==> config.mk <==
export PLATFORM = asap7
export DESIGN_NAME = io_ram_arbiter
export DESIGN_NICKNAME = d
export VERILOG_FILES = /design/src/rtl/io_ram_arbiter.sv
export SDC_FILE = /design/constraint.sdc
export NUM_CORES = 1
export LEC_CHECK = 0
export ABC_CLOCK_PERIOD_IN_PS = 242
export BUFFER_PORTS_ARGS = -buffer_cell BUFx4_ASAP7_75t_R
export CAP_MARGIN = 20
export CORE_MARGIN = 2
export CORE_UTILIZATION = 35
export CORNER = TC
export CTS_CLUSTER_DIAMETER = 40
export DETAILED_ROUTE_END_ITERATION = 8
export PLACE_DENSITY = 0.81
export SYNTH_ARGS = -nofsm -noshare
export SYNTH_HDL_FRONTEND = slang
export SYNTH_SLANG_ARGS = --single-unit
==> constraint.sdc <==
# times in ps, capacitances in fF
create_clock -name clk -period 242 [get_ports clk]
set_input_delay 0 -clock clk [delete_from_list [all_inputs] [get_ports clk]]
set_output_delay 0 -clock clk [all_outputs]
set_load 1 [all_outputs]
==> src/rtl/io_ram_arbiter.sv <==
// io_ram_arbiter
// Round-robin burst arbiter that shares one single-port IO RAM between the
// DMA write path and the compute-side read path. A grant lasts for a whole
// burst. When the other side is waiting, a burst is cut after maxBurst beats.
// Every hand-off passes through one IDLE cycle.
module io_ram_arbiter #(
   parameter int blockSize = 16,
   parameter int addrWidth = 16,
   parameter int maxBurst  = 32
) (
   input  logic                 clk,
   input  logic                 rst,
   input  logic                 wr_req,
   input  logic [addrWidth-1:0] wr_address,
   input  logic [blockSize-1:0] wr_data,
   input  logic                 wr_last,
   output logic                 wr_grant,
   input  logic                 rd_req,
   input  logic [addrWidth-1:0] rd_address,
   input  logic                 rd_last,
   output logic                 rd_grant,
   output logic [blockSize-1:0] rd_data,
   output logic                 rd_valid,
   output logic                 ram_enable,
   output logic                 ram_write,
   output logic [addrWidth-1:0] ram_address,
   output logic [blockSize-1:0] ram_input_data,
   input  logic [blockSize-1:0] ram_output_data
);

   localparam int CntW = $clog2(maxBurst + 1);
   localparam logic [CntW-1:0] CNT_LAST = CntW'(maxBurst - 1);
   localparam logic [CntW-1:0] CNT_MAX  = CntW'(maxBurst);

   typedef enum logic [1:0] {
      S_IDLE = 2'd0,
      S_WR   = 2'd1,
      S_RD   = 2'd2
   } state_t;

   state_t          state_q, state_d;
   logic            last_served_q, last_served_d;   // 1: read was served last
   logic [CntW-1:0] beat_cnt_q, beat_cnt_d;
   logic            rd_pending_q, rd_pending_d;

   // Request, last and competing request of the side that owns the current burst
   logic act_req_s, act_last_s, oth_req_s;

   // Select the owner's handshake signals from the current state
   always_comb begin
      act_req_s  = 1'b0;
      act_last_s = 1'b0;
      oth_req_s  = 1'b0;
      case (state_q)
         S_WR: begin
            act_req_s  = wr_req;
            act_last_s = wr_last;
            oth_req_s  = rd_req;
         end
         S_RD: begin
            act_req_s  = rd_req;
            act_last_s = rd_last;
            oth_req_s  = wr_req;
         end
         default: begin
            act_req_s  = 1'b0;
            act_last_s = 1'b0;
            oth_req_s  = 1'b0;
         end
      endcase
   end

   // Next-state logic: round-robin grant from IDLE, burst release conditions
   always_comb begin
      state_d       = state_q;
      last_served_d = last_served_q;
      beat_cnt_d    = beat_cnt_q;
      case (state_q)
         S_IDLE: begin
            beat_cnt_d = {CntW{1'b0}};
            if (wr_req && rd_req) begin
               if (last_served_q) begin
                  state_d       = S_WR;
                  last_served_d = 1'b0;
               end else begin
                  state_d       = S_RD;
                  last_served_d = 1'b1;
               end
            end else if (wr_req) begin
               state_d       = S_WR;
               last_served_d = 1'b0;
            end else if (rd_req) begin
               state_d       = S_RD;
               last_served_d = 1'b1;
            end else begin
               state_d = S_IDLE;
            end
         end
         S_WR, S_RD: begin
            // Count beats, saturating so a long uncontested burst never wraps
            if (act_req_s && (beat_cnt_q != CNT_MAX)) begin
               beat_cnt_d = beat_cnt_q + CntW'(1);
            end else begin
               beat_cnt_d = beat_cnt_q;
            end
            // A dropped request releases the RAM just like a last beat
            if (!act_req_s) begin
               state_d = S_IDLE;
            end else if (act_last_s) begin
               state_d = S_IDLE;
            end else if ((beat_cnt_q == CNT_LAST) && oth_req_s) begin
               state_d = S_IDLE;
            end else begin
               state_d = state_q;
            end
         end
         default: begin
            state_d    = S_IDLE;
            beat_cnt_d = {CntW{1'b0}};
         end
      endcase
   end

   // A read beat this cycle means RAM data comes back next cycle
   always_comb begin
      rd_pending_d = (state_q == S_RD) && rd_req;
   end

   // State and bookkeeping registers with synchronous reset
   always_ff @(posedge clk) begin
      if (rst) begin
         state_q       <= S_IDLE;
         last_served_q <= 1'b1;
         beat_cnt_q    <= {CntW{1'b0}};
         rd_pending_q  <= 1'b0;
      end else begin
         state_q       <= state_d;
         last_served_q <= last_served_d;
         beat_cnt_q    <= beat_cnt_d;
         rd_pending_q  <= rd_pending_d;
      end
   end

   // RAM pin mux: driven only by the granted requester, all zero in IDLE
   always_comb begin
      wr_grant       = 1'b0;
      rd_grant       = 1'b0;
      ram_enable     = 1'b0;
      ram_write      = 1'b0;
      ram_address    = {addrWidth{1'b0}};
      ram_input_data = {blockSize{1'b0}};
      case (state_q)
         S_WR: begin
            wr_grant       = 1'b1;
            ram_enable     = wr_req;
            ram_write      = 1'b1;
            ram_address    = wr_address;
            ram_input_data = wr_data;
         end
         S_RD: begin
            rd_grant    = 1'b1;
            ram_enable  = rd_req;
            ram_write   = 1'b0;
            ram_address = rd_address;
         end
         default: begin
            wr_grant = 1'b0;
            rd_grant = 1'b0;
         end
      endcase
   end

   // Read return: RAM output is valid the cycle after a read beat
   always_comb begin
      rd_valid = rd_pending_q;
      if (rd_pending_q) begin
         rd_data = ram_output_data;
      end else begin
         rd_data = {blockSize{1'b0}};
      end
   end

endmodule

Yosys cells after proc, flatten, opt, wreduce, memory -nomap -nowiden
Index checks and enable logic that the tools add are counted.
{ "totals": {"out_inout_bits": 53, "reg_bits": 10, "wordCells": 40, "inputBits": 70} }
{ "op_classes": {"n_addsub": 1, "n_reduce_logical": 9, "bitwise_logic": 1, "n_eq_ne": 5, "mux": 20} }
{ "ops": {"columns": ["op", "count"], "rows": [
  ["$mux 16", 2],
  ["$pmux 16 s2", 1],
  ["$mux 2", 7],
  ["$add 6x1->6 const B", 1],
  ["$eq 6x5->1 const B", 1],
  ["$mux 1", 6],
  ["$ne 6x6->1 const B", 1],
  ["$pmux 1 s2", 3],
  ["$logic_and 1x1->1", 4],
  ["$ne 4x4->1 const B", 1],
  ["$pmux 2 s2", 1],
  ["$reduce_or 2->1", 2],
  ["$reduce_bool 3->1", 1],
  ["$eq 2x1->1 const B", 1],
  ["$eq 2x2->1 const B", 1],
  ["$logic_not 2->1", 1],
  ["$reduce_and 2->1", 1],
  ["$not 1->1", 1]
]} }

Longest topological paths before layout
{ "depth": {"depth_word": 7, "depth_mapped": 6, "mapped_depth_nobuf": 5} }

Worst setup path after synthesis
No wires, ideal clock.
{ "synth_timing": {"kind": "register to register", "start": "register state_q[0]", "end": "register beat_cnt_q[3]", "setup_time_ps": 20.9, "t_arrival_ps": 193.4, "n_path_buf": 0, "synth_period_minus_slack_ps": 214.3, "path_stages_with_launch": 6, "required_ps": 221.1, "path_slack_ps": 27.7, "path_cell_list": "DFFHQNx1 > INVx2 > AND2x2 > OA21x2 > OAI21x1 > AOI21x1"} }
{ "synth_via": {"elab_chain_len": 4, "elab_cells_between_ends": 7, "classes_between": "eq/ne (2); mux (1); bitwise (1); reduce/logical (3)"} }
{ "synth_lines": {"columns": ["element", "line", "source"], "rows": [
  ["from (decl)", "41", "state_t state_q, state_d;"],
  ["from (signal assigned)", "137", "state_q <= state_d;"],
  ["$eq 2x2->1 or $eq 2x1->1 (tied branches)", "54, 78", null],
  ["$reduce_or 2->1", "78", "case (state_q)"],
  ["$not 1->1 (no source line)", null, null],
  ["$reduce_or 2->1 (no source line)", null, null],
  ["to (signal assigned)", "134", "beat_cnt_q <= {CntW{1'b0}};"],
  ["to (signal assigned)", "139", "beat_cnt_q <= beat_cnt_d;"],
  ["to (decl)", "43", "logic [CntW-1:0] beat_cnt_q, beat_cnt_d;"]
]} }
Parallel ways exist; a longest one is shown, timed or not.
A chain may end at the register's enable or synchronous reset.

Worst setup path in the final report
{ "layout_timing": {"start": "register state_q[0]", "end": "output ram_address[9]"} }
{ "layout_via": {"elab_chain_len": 2, "elab_cells_between_ends": 3, "classes_between": "eq/ne (2); mux (1)"} }
{ "layout_lines": {"columns": ["element", "line", "source"], "rows": [
  ["$eq 2x2->1 or $eq 2x1->1 (tied branches)", "152", "case (state_q)"],
  ["$pmux 16 s2 (*)", "152", null],
  ["to (decl)", "26", "output logic [addrWidth-1:0] ram_address,"]
]} }
Mark *: on every way between the ends. The rest lies on a longest branch, timed or not.

==> summary.md <==
| Metric | Value |
|---|---|
| Status | `completed` |
| Gpl congestion | `0.541` |
| Top Ports | `123` |
| CTS H-tree lvls | `1` |
| Sw Pwr | `around 0.053 mW` |
| Area of the multi-input gates | `9.40 sq um` |
| Avg Inst Size Synth | `about 0.11 sq um` |
| Final Slew Violations | `0` |
| Setup CP Type | `register to primary output` |
| Final Cycle Share | `between 90% and 100%` |
| F_max | `4.29 GHz` |
| Min-delay src | `rst` |
| DR DRC count | `0` |
| Sequential share of power | `28.2%` |
| GRT overflow | `0` |
| Hold Path Depth | `4` |
| RR Startpoint | `state_q[0]` |
| Detailed placement HPWL | `a little over 600 microns` |
| Clock tree sinks | `10` |
| Slew @ Worst Pin | `89.0 ps` |
| R2R setup slack | `~15 ps` |
| Synth top area cells | `DFFHQNx1 (22%), AO22x1 (16%), AND3x1 (15%)` |
| Setup TNS | `0 ps` |
| Per-cell routed wire length | `2.38 microns` |
| Max-slew headroom | `72.2%` |
| Die Area | `102 sq um` |
| Number of global-route vias before repair | `1706` |
| Final core area utilization | `77.6%` |
| Final setup fails | `0` |
| Crit path DAT | `between 200 and 250 ps` |
| Worst-path fanout max | `9` |
| Fillers | `slightly above 200` |
| Top-area cell type share of the netlist area | `22.2%` |
| Crit path time final | `233 ps` |
| Vias per inst | `6.22` |
| DRT antenna net count | `0` |
| DIE HEIGHT | `a little over 10 microns` |
| RSZ-0062 raised after global routing | `no` |
| Nets | `roughly 320` |
| Routed via count | `1805` |
| Sw Ratio | `27.9%` |
| Post-Syn Instances | `116` |
| Largest net degree at the start of global routing | `21` |
| Starting Density | `36.5%` |
| Tightest Hold Check Type | `input pin to register` |
| CTS root buf | `BUFx2` |
| Register Area | `2.93 sq um` |
| Maximum clock insertion buffer count | `2` |
| Critical path required time | `around 240 ps` |
| Syn Nets | `186` |
| Cell taking the most area after synthesis | `DFFHQNx1` |
| Leakage | `33.0 nW` |
| PD cells | `6800 mW/mm^2` |
| Num CTS Buffers | `3` |
| Crit path launch type | `register` |
| DR pass1 iterations | `3` |
| Post-Syn Area | `around 13 sq um` |
| M3 wire length | `just under 300 microns` |
| MaxCap Viol Count | `0` |
| Clock power frac | `20.1%` |
| Share of cells above drive strength 1 | `68.3%` |
| Tot GR Track Use | `7.78%` |
| Die width | `10.1 microns` |
| M4 routed WL | `~89 microns` |
| FP Rows | `22` |
| CORE AREA | `roughly 36 sq um` |
| Worst Hold Path EP | `state_q[0]` |
| Clk_skew | `~2.6 ps` |
| Drt first-iter violations | `14` |
| Setup crit end kind | `primary output` |
| First-pass GRT wire length | `969 microns` |
| Seq cells post-synth | `10` |
| R2R depth | `6` |
| Synthesis Warnings | `1` |
| Internal | `0.137 mW` |
| Peak supply drop | `2190 uV` |
| CTS tree | `built` |
| Final-report hold violation count | `0` |
| Wl on M2 | `192 microns` |
| Register area share after synthesis | `22.2%` |
| Reg2reg end | `beat_cnt_q[1]` |
| Number of diodes | `0` |
| Post-Route WL | `691 microns` |
| Unique masters post-synth | `24` |
| Area growth syn-to-layout | `113%` |
| Comb pwr share | `51.7%` |
| IO Port Bufs | `between 100 and 150` |
| Clk slew on worst S/H paths | `21 ps` |
| Clock Latency Late Sink | `41 ps` |
[state kept, by name, summed over array words and instances (netlist names)]
register / cells
last_served_q: 1
state_q: 2
beat_cnt_q: 6
rd_valid: 1
[area by class of cell]
class | count | share of cell area [%]
clock buffer | 4 | 1.20
inverter | 7 | 1.15
multi-input combinational | 90 | 33.8
sequential | 10 | 10.5
tap | 44 | 4.60
timing repair buffer | 135 | 48.8
[power groups by stage]
stage	sequential [mW]	combinational, mW	clock [mW]
after global routing	0.0534	0.102	0.0415
after CTS	0.0534	0.0958	0.0384
after global placement	0.0551	0.0912	0
after detailed placement	0.0552	0.0923	0
final	0.0534	0.0980	0.0381
after floorplan	0.0551	0.0335	0
[placed cells by master (no fill, tap or decap), drive strengths merged]
cell type,n
OR4,2
AND4,1
AOI21,2
OA211,1
XNOR2,1
AOI22,1
AO21,3
XOR2,1
AO32,3
NOR2,1
BUF,139
OR2,1
OAI21,3
DFFHQN,10
OA21,2
AND2,22
OR3,5
INV,7
AO22,16
AND3,22
NAND2,3
[per-layer routing]
layer  share of wire, %  GRT usage (%)  up-vias
M7                    0              0        -
M6                    0              0        0
M5                   16           6.14        0
M4                   13           3.90       95
M3                   43           15.0      188
M2                   28           13.3      847
M1                    -              -      675
[per-stage QoR]
step	hold WS (ps)	worst slack, ps	total power [mW]	std cells	cell area [sq um]
global placement	33.7	23.4	0.146	278	26.6
global route	5.46	0.124	0.197	290	27.9
floorplan	1.85	27.7	0.0885	116	13.1
detailed placement	34.6	17.1	0.148	278	26.6
CTS	6.39	3.14	0.188	288	27.5
finish	7.29	9.10	0.189	290	27.9
[critical path, cell delays in order, from the launching register on]
cell	delay (ps)
DFFHQNx2	73
INVx2	14
AND2x2	30
BUFx3	27
AO22x1	23
BUFx4	24
[cells by family after synthesis]
family	share of synthesized area [%]
buf+inv	7.56
simple gates	38.8
compound gates	28.7
flops	22.2
xor+xnor	2.67
[repair_timing]
| action | in CTS | in global routing |
|---|---|---|
| gates cloned | 1 | 1 |
| endpoints found under the setup margin | 16 | 17 |
| endpoints found under the hold margin | 3 | 0 |
| setup buffers | 3 | 2 |
| resized for setup | 5 | 5 |
| hold buffers | 3 | 0 |
| pin swaps | 0 | 1 |
[how the worst max path moves through the flow]
stage	start	endpoint	slack [ps]
2_1_floorplan	state_q[0]	beat_cnt_q[3]	28
3_3_place_gp	state_q[0]	beat_cnt_q[1]	23
3_5_place_dp	state_q[0]	beat_cnt_q[1]	17
4_1_cts	state_q[1]	ram_address[0]	3
5_1_grt	state_q[0]	ram_address[9]	0.1
6_report	state_q[0]	ram_address[9]	9
[Yosys cell counts]
cell type and instances:
XOR2x1 1, AND2x2 21, OR4x1 2, AOI22x1 1, INVx1 6, AND2x4 1, AND3x1 22, AOI21x1 2
OA21x2 2, BUFx2 8, AND4x1 1, NAND2x1 3, OR2x2 1, BUFx3 1, XNOR2x1 1, AO22x1 16
INVx2 1, OA211x2 1, DFFHQNx1 10, AO21x1 3, NOR2x1 1, AO32x1 3, OAI21x1 3, OR3x1 5
Note: power is estimated with default switching activity, not from simulation.
